## src/rtl/instr_encoder_loader.sv

```systemverilog
// Instruction encoder / IMEM loader.
// Packs field bundles into 20-bit instruction words on acceptance, buffers them in
// a small FIFO and streams them into instruction memory at consecutive addresses.
//
// Handshakes: a transfer happens on a rising edge where valid and ready are both
// high. valid may not depend on ready; once raised it is held with stable payload
// until the transfer. This applies to in_valid/in_ready (bundle in) and to
// mem_we/mem_ready (word out), where mem_we plays the valid role.
module instr_encoder_loader #(
  parameter int DEPTH     = 4,
  parameter int ADDR_W    = 8,
  parameter int BASE_ADDR = 0
) (
  input  logic              clk,
  input  logic              rst_n,
  input  logic              start,
  input  logic              in_valid,
  output logic              in_ready,
  input  logic [1:0]        in_fmt,
  input  logic [5:0]        in_op,
  input  logic [1:0]        in_fa,
  input  logic [1:0]        in_fb,
  input  logic [1:0]        in_fc,
  input  logic [11:0]       in_imm,
  input  logic              in_last,
  output logic              mem_we,
  input  logic              mem_ready,
  output logic [ADDR_W-1:0] mem_addr,
  output logic [19:0]       mem_wdata,
  output logic              busy,
  output logic              done,
  output logic              err_trunc,
  output logic [1:0]        state_dbg
);

  localparam int PTR_W = $clog2(DEPTH);
  localparam int CNT_W = PTR_W + 1;
  localparam logic [ADDR_W-1:0] BASE = ADDR_W'(BASE_ADDR);
  localparam logic [CNT_W-1:0]  FULL_CNT = CNT_W'(DEPTH);

  typedef enum logic [1:0] {
    IDLE  = 2'd0,
    LOAD  = 2'd1,
    DRAIN = 2'd2
  } state_t;

  state_t state, state_next;

  logic [19:0]      fifo_mem [DEPTH];
  logic [PTR_W-1:0] wr_ptr, rd_ptr;
  logic [CNT_W-1:0] count;
  logic             empty, full, push, pop;
  logic [19:0]      enc_word;
  logic             enc_trunc;

  assign empty     = (count == '0);
  assign full      = (count == FULL_CNT);
  assign in_ready  = (state == LOAD) && !full;
  assign push      = in_valid && in_ready;
  assign mem_we    = (state != IDLE) && !empty;
  assign pop       = mem_we && mem_ready;
  assign mem_wdata = fifo_mem[rd_ptr];
  assign busy      = (state != IDLE);
  assign state_dbg = state;

  // Field packing per format, plus detection of nonzero immediate bits that do not fit.
  always_comb begin
    enc_word  = '0;
    enc_trunc = 1'b0;
    case (in_fmt)
      2'd0: enc_word = {in_op, in_fa, in_fb, in_fc, 8'b0};
      2'd1: begin
        enc_word  = {in_op, in_fa, in_fb, in_imm[9:0]};
        enc_trunc = |in_imm[11:10];
      end
      2'd2: enc_word = {in_op, in_fa, in_imm};
      default: begin
        enc_word  = {in_op, in_imm[10:0], 3'b0};
        enc_trunc = in_imm[11];
      end
    endcase
  end

  // Next-state logic: a session runs IDLE -> LOAD -> DRAIN -> IDLE.
  always_comb begin
    state_next = state;
    case (state)
      IDLE:    if (start) state_next = LOAD;
      LOAD:    if (push && in_last) state_next = DRAIN;
      DRAIN:   if (empty || (count == CNT_W'(1) && pop)) state_next = IDLE;
      default: state_next = IDLE;
    endcase
  end

  // State register and registered done pulse (coincides with the return to IDLE).
  always_ff @(posedge clk) begin
    if (!rst_n) begin
      state <= IDLE;
      done  <= 1'b0;
    end else begin
      state <= state_next;
      done  <= (state == DRAIN) && (state_next == IDLE);
    end
  end

  // FIFO pointers and occupancy; push and pop together leave count unchanged.
  always_ff @(posedge clk) begin
    if (!rst_n) begin
      wr_ptr <= '0;
      rd_ptr <= '0;
      count  <= '0;
    end else begin
      if (push) wr_ptr <= wr_ptr + PTR_W'(1);
      if (pop)  rd_ptr <= rd_ptr + PTR_W'(1);
      case ({push, pop})
        2'b10:   count <= count + CNT_W'(1);
        2'b01:   count <= count - CNT_W'(1);
        default: count <= count;
      endcase
    end
  end

  // FIFO storage: words are encoded as they are written.
  always_ff @(posedge clk) begin
    if (push) fifo_mem[wr_ptr] <= enc_word;
  end

  // Write address and sticky truncation flag, both re-armed by start.
  always_ff @(posedge clk) begin
    if (!rst_n) begin
      mem_addr  <= BASE;
      err_trunc <= 1'b0;
    end else begin
      if (state == IDLE && start) mem_addr <= BASE;
      else if (pop)               mem_addr <= mem_addr + ADDR_W'(1);
      if (state == IDLE && start)  err_trunc <= 1'b0;
      else if (push && enc_trunc)  err_trunc <= 1'b1;
    end
  end

endmodule
```

## config.mk

```make
export PLATFORM = asap7
export DESIGN_NAME = instr_encoder_loader
export DESIGN_NICKNAME = d
export VERILOG_FILES = /design/src/rtl/instr_encoder_loader.sv
export SDC_FILE = /design/constraint.sdc
export NUM_CORES = 1
export LEC_CHECK = 0
export ABC_CLOCK_PERIOD_IN_PS = 350
export BUFFER_PORTS_ARGS = -buffer_cell BUFx4_ASAP7_75t_R
export CORE_ASPECT_RATIO = 0.6
export CORE_MARGIN = 2
export CORE_UTILIZATION = 59
export CORNER = TC
export CTS_CLUSTER_DIAMETER = 20
export DETAILED_ROUTE_END_ITERATION = 10
export HOLD_SLACK_MARGIN = 3.0
export PLACE_DENSITY = 0.94
export SYNTH_ARGS = -nofsm -noshare
export SYNTH_HDL_FRONTEND = slang
export SYNTH_SLANG_ARGS = --single-unit
```

## constraint.sdc

```tcl
# times in ps, capacitances in fF
create_clock -name clk -period 350 [get_ports clk]
set_input_delay 70 -clock clk [delete_from_list [all_inputs] [get_ports clk]]
set_output_delay 70 -clock clk [all_outputs]
set_load 1 [all_outputs]
```

==> impl_metrics.csv, run 1 <==
group,metric,value,unit
outcome,status,"finished, violations left",
outcome,violations,"setup timing",
yosys,yosysSeqAreaShare,0.406,
cts,cts_tree,"built",
timing,setup_viol,1,
yosys,synth_fp_nets,622,
die,io_pins,67,
layout,nNetsFinal,671,
layout,fin_util,0.678,
yosys,ys_warn_count,1,
cts,post-cts-setup-buffers,0,
global_route,grt_pass1_vias,4834,
critical_path,end_kind,"output port",
timing,relSlewSlack,0.679,
layout,final_common_cell,"DFFHQNx1",
placement,portBuffers,66,
die,rows,31,
die,fp.dieArea,231,um2
flow_run,maxCapViolations,0,
placement,dp.cells,688,
die,start_util,0.608,
placement,gp_congestion,0.550,
drt,wl,1.45,mm
die,coreArea,119,um2
min_path,hp-start,"in_op[1]",
layout,final_layout_size_suffix_gt1_frac,0.363,
drt,drtIter0Drc,106,
global_route,grt_max_degree,42,
timing,fin_tns_setup,-0.861,ps
power_and_ir_drop,p_total,954,uW
timing,fmax,2850,MHz
global_route,grt_pass1_wl,2.35,mm
cts,cts_buffers,9,
yosys,synthesis.area,72.6,um2
layout,finish.instance_area,80.9,um2
timing,worst_hold_slack,31.0,ps
timing,hold_violations,0,
die,floorplan.die.height,12.6,um
global_route,grt_use_total,0.0763,
timing,slew_violations,0,
critical_path,arrival,281,ps
power_and_ir_drop,cellPowerDensity,11800,nW/um2
cts,clockBufferDepth,2,
layout,fin_cells,706,
yosys,syn_area_per_cell,0.123,um2
critical_path,start_kind,"flip-flop",
die,die_w,18.3,um
yosys,synthCells,590,
cts,cts_root_buffer,"BUFx4",
timing,rsz0062_at_grt,"yes",
power_and_ir_drop,p_leak,76.8,nW
layout,antenna_cells,0,
placement,place_ws,58.0,ps
cts,clk_pin_slew,32,ps
cts,insertion_delay,67,ps
critical_path,cp_max_fo,20,
cts,h-tree-depth,3,
timing,finClkSkew,5.06,ps
layout,areaGrowthSynthToFinish,11.5,%
layout,final_cell_mix,"100 x DFFHQNx1, 90 x AO21x1, 74 x BUFx4, 66 x INVx1, 57 x NOR2x1",
drt,drtPass1Iterations,3,
timing,worstMarginPinSlew,103,ps
drt,antenna_left,0,
timing,layout_min_cycle_time,351,ps
drt,avgRoutedWirePerCell,2.06,um
cts,hold_buffers,0,
drt,vias,5129,
yosys,ys_ff_latch,101,
cts,cts.sinks,101,
timing,setup_slack,-0.861,ps
yosys,synth_cell_types,31,
critical_path,reg2reg_from,"count[0]$_SDFFE_PN0P_",
placement,dpl.hpwl,1.02,mm
timing,finalCritPeriodShare,1.00,
critical_path,cp_data_required_time,280,ps
drt,drcViolationCount,0,
placement,place_area,78.3,um2
drt,avgViaCountPerCell,7.26,
power_and_ir_drop,ir_drop,3.55,mV
critical_path,crit_type,"flip-flop to output port",
min_path,hp-class,"input pin to flip-flop",
global_route,gr-total-overflow,0,
==> timing repair <==
item / CTS / global route
gates cloned: 2 / 0
resized for setup: 4 / 3
endpoints found under the setup margin: 20 / 20
==> worst paths after layout <==
kind	endpoint	slack, ps	cells past startpoint
setup / recovery	mem_wdata[5]	-0.9	5
setup reg to reg	fifo_mem[1][4]$_DFFE_PP_	51	7
hold reg to reg	state_dbg[0]$_SDFF_PN0_	62	1
hold / removal	fifo_mem[2][15]$_DFFE_PP_	31	2
==> sequential cells by signal, indices dropped and copies added (netlist names), named ones only <==
register	cells
err_trunc	1
done	1
mem_addr	8
rd_ptr	2
count	3
wr_ptr	2
state_dbg	2
fifo_mem	80
==> critical path, stage by stage (launching register included) <==
cell and delay, ps:
DFFHQNx2 78, BUFx16f 34, NAND2x1 11, OA211x2 36
AO21x1 24, BUFx4 26
==> area by class of cell <==
class                           instances  area [um2]
Sequential cell                       101        29.5
Inverter                               70        3.16
Clock buffer                           11        1.33
Multi-Input combinational cell        382        36.2
Clock inverter                          5       0.685
Tap cell                               62        1.81
Fill cell                             549        38.4
Timing Repair Buffer                   75        8.24
==> cells by family after synthesis <==
| logic type | share of synthesized area |
|---|---|
| DFF | 0.406 |
| AOI/OAI and AO/OA | 0.246 |
| xor gates and xnor gates | 0.0157 |
| buffers and inverters | 0.0949 |
| and+or+nand+nor | 0.238 |
==> synthesized netlist by cell type, drive strengths merged <==
cell / instances / area (um2)
AO21: 116 / 10.5
DFFHQN: 101 / 29.5
INV: 70 / 3.15
NOR2: 57 / 4.99
NAND2: 55 / 4.81
AND2: 43 / 3.88
BUF: 37 / 3.73
OA21: 34 / 3.47
OA211: 24 / 2.80
AND3: 13 / 1.14
OR3: 7 / 0.612
OR4: 7 / 0.714
AND4: 5 / 0.510
XNOR2: 5 / 0.816
OAI21: 4 / 0.467
OR2: 4 / 0.350
AOI21: 2 / 0.233
XOR2: 2 / 0.321
AND5: 1 / 0.117
AO211: 1 / 0.233
AO32: 1 / 0.117
OR5: 1 / 0.117
==> power breakdown <==
part           switching (mW)  internal, mW
clock                   0.121        0.0789
sequential             0.0450         0.446
combinational          0.0980         0.164
==> metal layers <==
metal  track usage  part of all wire  up-vias  wire [um]
M7               0                 0        -          0
M6               0                 0        0          0
M5          0.0258             0.045        0         66
M4          0.0290              0.12       65        171
M3           0.149              0.47      339        686
M2           0.168              0.36     2703        527
M1               -                 -     2022          -
Power figures use the tool's default switching activity.
==> run 2: changes to the inputs <==
Settings changed: SKIP_LAST_GASP set to 1.
==> impl_metrics.csv, run 2 (synthesis results as in run 1) <==
group,metric,value,unit
die,io_pins,67,
timing,hold_violations,0,
die,floorplan.die.height,12.6,um
power_and_ir_drop,power_frac_comb,0.275,
power_and_ir_drop,p_clk_frac,0.210,
critical_path,slowest_stage,"DFFHQNx2",
cts,insertion_delay,67,ps
drt,drcViolationCount,0,
critical_path,rr_worst_depth,7,
die,die_w,18.3,um
cts,cts.sinks,101,
layout,reg_top3,"fifo_mem x80, mem_addr x8, count x3",
critical_path,cp_num_buf_inv,2,
timing,relSlewSlack,0.678,
critical_path,reg2reg_from,"count[0]$_SDFFE_PN0P_",
timing,finClkSkew,5.06,ps
critical_path,path_cells,"BUFx16f -> NAND2x1 -> OA211x2 -> AO21x1 -> BUFx4",
critical_path,arrival,281,ps
critical_path,endpoint,"mem_wdata[5]",
critical_path,path_depth,5,
critical_path,r2r-end,"fifo_mem[1][4]$_DFFE_PP_",
timing,rsz0062_at_grt,"yes",
timing,slew_violations,0,
layout,areaGrowthSynthToFinish,11.5,%
critical_path,crit_type,"flip-flop to output port",
layout,final_common_cell,"DFFHQNx1",
power_and_ir_drop,cellPowerDensity,11800,nW/um2
power_and_ir_drop,internal-power,690,uW
cts,cts_root_buffer,"BUFx4",
layout,final_layout_size_suffix_gt1_frac,0.363,
drt,drtPass1Iterations,3,
layout,fin_util,0.678,
power_and_ir_drop,seq_power_share,0.515,
flow_run,maxCapViolations,0,
global_route,grt_pass1_wl,2.35,mm
outcome,status,"finished, violations left",
global_route,grt_pass1_vias,4834,
min_path,hp-start,"in_op[1]",
critical_path,cp_data_required_time,280,ps
timing,fmax,2850,MHz
die,coreArea,119,um2
min_path,hp-class,"input pin to flip-flop",
critical_path,slowest_delay,78,ps
layout,nNetsFinal,671,
power_and_ir_drop,power.switching,264,uW
timing,worstMarginPinSlew,103,ps
layout,antenna_cells,0,
cts,cts_tree,"built",
drt,wl,1.45,mm
timing,layout_min_cycle_time,351,ps
placement,dpl.hpwl,1.02,mm
power_and_ir_drop,ir_drop,3.55,mV
drt,drtIter0Drc,106,
layout,fin_cells,706,
timing,setup_viol,1,
timing,setup_slack,-0.900,ps
power_and_ir_drop,p_total,954,uW
placement,portBuffers,66,
die,fp.dieArea,231,um2
placement,dp.cells,688,
global_route,grt_max_degree,42,
critical_path,start_kind,"flip-flop",
critical_path,cp_max_fo,20,
layout,top_register,"fifo_mem",
global_route,gr-total-overflow,0,
cts,h-tree-depth,3,
critical_path,cp_top_family,"flip-flops",
die,rows,31,
global_route,grt_use_total,0.0763,
power_and_ir_drop,swShare,0.277,
cts,clk_pin_slew,32,ps
layout,largest_reg_flops,80,
outcome,violations,"setup timing",
power_and_ir_drop,p_leak,76.8,nW
timing,finalCritPeriodShare,1.00,
placement,place_ws,58.0,ps
critical_path,r2r_setup_slack,51,ps
drt,avgViaCountPerCell,7.26,
placement,gp_congestion,0.550,
cts,post-cts-setup-buffers,0,
critical_path,end_kind,"output port",
layout,final_cell_mix,"100 x DFFHQNx1, 90 x AO21x1, 75 x BUFx4, 66 x INVx1, 57 x NOR2x1",
drt,antenna_left,0,
cts,clockBufferDepth,2,
die,start_util,0.608,
cts,cts_buffers,9,
drt,vias,5129,
drt,avgRoutedWirePerCell,2.06,um
[run 2: changes by cell type in the layout (fill, tap and decap cells not counted)]
| cell | change |
|---|---|
| BUFx4 | +1 |
| BUFx4f | -1 |
[run 2: layer usage]
metal / global-route usage / vias up / wire [um]
M7: 0 / - / 0
M6: 0 / 0 / 0
M5: 0.0258 / 0 / 66
M4: 0.0290 / 65 / 169
M3: 0.149 / 339 / 686
M2: 0.168 / 2703 / 528
M1: - / 2022 / -
[run 2: final cells by class]
class | count | area, um2
Clock inverter | 5 | 0.685
Multi-Input combinational cell | 382 | 36.2
Inverter | 70 | 3.16
Fill cell | 548 | 38.4
Tap cell | 62 | 1.81
Sequential cell | 101 | 29.5
Clock buffer | 11 | 1.33
Timing Repair Buffer | 75 | 8.22
[run 2: worst min-delay path by stage]
stage | end | cells past startpoint | slack (ps)
floorplan | state_dbg[0]$_SDFF_PN0_ | 1 | 63
global placement | flip-flop | 2 | 63
detailed placement | flip-flop | 2 | 65
CTS | fifo_mem[2][15]$_DFFE_PP_ | 2 | 29
global route | fifo_mem[2][17]$_DFFE_PP_ | 2 | 28
finish | fifo_mem[2][15]$_DFFE_PP_ | 2 | 31
[run 2: worst register-to-register path, stage delays in order, from the launching register on]
cell and delay, ps:
DFFHQNx1 76, AND2x4 32, AO211x2 34, INVx5 16, AND4x1 36, BUFx6f 32
NOR2x1 42, AO21x2 28
[run 2: what timing repair did]
| item | in CTS | in global routing |
|---|---|---|
| hold buffers | 0 | 0 |
| resized for setup | 4 | 2 |
| setup endpoints to repair | 20 | 20 |
| gates cloned | 2 | 0 |
[run 2: power by group through the flow]
stage,sequential (mW),combinational (mW),clock [mW]
after floorplan,0.502,0.200,0
after global placement,0.505,0.256,0
after detailed placement,0.506,0.261,0
after CTS,0.491,0.263,0.201
after global routing,0.496,0.276,0.211
final,0.491,0.262,0.200
[run 2: through the flow]
| stage | area, um2 | hold slack [ps] | setup TNS (ps) |
|---|---|---|---|
| finish | 80.9 | 31.0 | -0.900 |
| global route | 80.9 | 28.4 | -67.8 |
| CTS | 80.8 | 29.3 | 0 |
| detailed placement | 78.3 | 64.8 | 0 |
| global placement | 78.3 | 63.3 | 0 |
| floorplan | 72.6 | 63.3 | 0 |
==> run 3: changes to the inputs <==
--- a/config.mk
+++ b/config.mk
@@ -10,3 +10,3 @@
 export CORE_ASPECT_RATIO = 0.6
-export CORE_MARGIN = 2
+export CORE_MARGIN = 1
 export CORE_UTILIZATION = 59
--- a/constraint.sdc
+++ b/constraint.sdc
@@ -4,2 +4,2 @@
 set_output_delay 70 -clock clk [all_outputs]
-set_load 1 [all_outputs]
+set_load 2 [all_outputs]
==> impl_metrics.csv, run 3 (synthesis results as in run 1) <==
group,metric,value,unit
layout,largest_reg_flops,80,
power_and_ir_drop,seq_power_share,0.490,
critical_path,start_kind,"flip-flop",
die,rows,31,
die,floorplan.die.height,10.6,um
power_and_ir_drop,swShare,0.267,
global_route,grt_pass1_vias,4881,
timing,finClkSkew,4.55,ps
critical_path,slowest_delay,64,ps
cts,insertion_delay,66,ps
power_and_ir_drop,cellPowerDensity,12200,nW/um2
placement,place_ws,55.8,ps
die,fp.dieArea,173,um2
timing,hold_violations,0,
cts,cts_buffers,9,
power_and_ir_drop,power_frac_comb,0.270,
layout,antenna_cells,0,
critical_path,path_cells,"BUFx6f -> BUFx10 -> NAND2x1 -> OA211x2 -> AO21x1 -> BUFx4",
global_route,gr-total-overflow,0,
die,io_pins,67,
placement,gp_congestion,0.584,
global_route,grt_use_total,0.105,
drt,wl,1.47,mm
timing,setup_viol,11,
critical_path,end_kind,"output port",
flow_run,maxCapViolations,0,
cts,cts.sinks,101,
timing,slew_violations,0,
critical_path,r2r_setup_slack,53,ps
timing,fmax,2840,MHz
drt,drtIter0Drc,114,
layout,reg_top3,"fifo_mem x80, mem_addr x8, count x3",
die,start_util,0.608,
die,coreArea,119,um2
layout,areaGrowthSynthToFinish,13.4,%
min_path,hp-class,"input pin to flip-flop",
timing,rsz0062_at_grt,"yes",
global_route,grt_pass1_wl,2.32,mm
cts,cts_root_buffer,"BUFx4",
drt,wl_m2,566,um
power_and_ir_drop,p_leak,80.9,nW
placement,portBuffers,66,
power_and_ir_drop,power.switching,268,uW
layout,final_cell_mix,"100 x DFFHQNx1, 90 x AO21x1, 75 x BUFx4, 66 x INVx1, 57 x NOR2x1",
critical_path,arrival,282,ps
global_route,grt_max_degree,41,
timing,layout_min_cycle_time,352,ps
cts,clk_pin_slew,31,ps
layout,final_layout_size_suffix_gt1_frac,0.370,
drt,antenna_left,0,
timing,finalCritPeriodShare,1.01,
outcome,violations,"setup timing",
drt,drtPass1Iterations,4,
power_and_ir_drop,internal-power,735,uW
layout,nNetsFinal,678,
power_and_ir_drop,ir_drop,4.26,mV
drt,vias,5226,
critical_path,crit_type,"flip-flop to output port",
critical_path,cp_max_fo,6,
drt,drcViolationCount,0,
drt,avgViaCountPerCell,7.33,
drt,wl_m4,161,um
placement,dpl.hpwl,946,um
timing,setup_slack,-2.30,ps
outcome,status,"finished, violations left",
power_and_ir_drop,p_total,1.00,mW
timing,relSlewSlack,0.670,
drt,avgRoutedWirePerCell,2.06,um
die,die_w,16.3,um
critical_path,slowest_stage,"DFFHQNx2",
timing,worstMarginPinSlew,106,ps
cts,h-tree-depth,3,
cts,cts_tree,"built",
layout,top_register,"fifo_mem",
power_and_ir_drop,p_clk_frac,0.240,
critical_path,cp_data_required_time,280,ps
cts,clockBufferDepth,2,
layout,final_common_cell,"DFFHQNx1",
drt,routed-wl-m3,694,um
-- run 3: changes by cell type in the layout (fill, tap and decap cells not counted), sizes merged --
cell and change:
CKINVDC -1, INV -2, BUF +10
-- run 3: layer usage --
layer,up-vias,part of all wire,track usage
M1,2036,-,-
M4,56,0.11,0.0326
M7,-,0,0
M5,0,0.031,0.0295
M6,0,0,0
M2,2781,0.39,0.250
M3,353,0.47,0.201
-- run 3: layout make-up --
class	count	area [um2]
timing repair buffer	82	9.30
multi-input combinational	382	36.2
clock inverter	2	0.204
sequential	101	29.5
tap	62	1.81
fill	566	37.0
inverter	70	3.16
clock buffer	14	2.14
-- run 3: worst max-delay path: cells and delay by family (launching register included) --
family / cells / cell delay [ps]
AO/OA/AOI/OAI: 2 / 57
buffers and inverters: 3 / 81
flip-flops: 1 / 64
AND/OR/NAND/NOR: 1 / 8
-- run 3: per-stage QoR --
step	hold WS, ps	util	TNS, ps	instance area [um2]	cells
after CTS	30.7	0.687	-0.377	82.0	711
final	31.7	0.690	-14.4	82.3	713
after global routing	28.4	0.690	-184	82.3	713
after global placement	62.3	0.656	0	78.3	689
after floorplan	63.3	-	0	72.6	590
after detailed placement	65.1	0.656	0	78.3	689
-- run 3: timing repair --
action	4_1_cts	5_1_grt
endpoints found under the setup margin	20	20
pin swaps	4	0
gates resized for setup	9	5
setup buffers	2	0
hold buffers	0	0
gates cloned	4	2
-- run 3: worst paths after layout --
kind                                start                   endpoint  cells past startpoint
setup / recovery                flip-flop               mem_wdata[6]                      6
hold / removal                   in_op[3]  fifo_mem[2][17]$_DFFE_PP_                      2
setup reg to reg    count[0]$_SDFFE_PN0P_  fifo_mem[3][19]$_DFFE_PP_                      6
hold reg to reg   state_dbg[1]$_SDFF_PN0_    state_dbg[0]$_SDFF_PN0_                      1
-- run 3: power by group through the flow --
stage                     clock network, mW  logic (mW)  registers, mW
after detailed placement                  0       0.268          0.506
after global placement                    0       0.263          0.505
final                                 0.241       0.271          0.492
after global routing                  0.251       0.283          0.495
after CTS                             0.241       0.270          0.492
after floorplan                           0       0.208          0.502
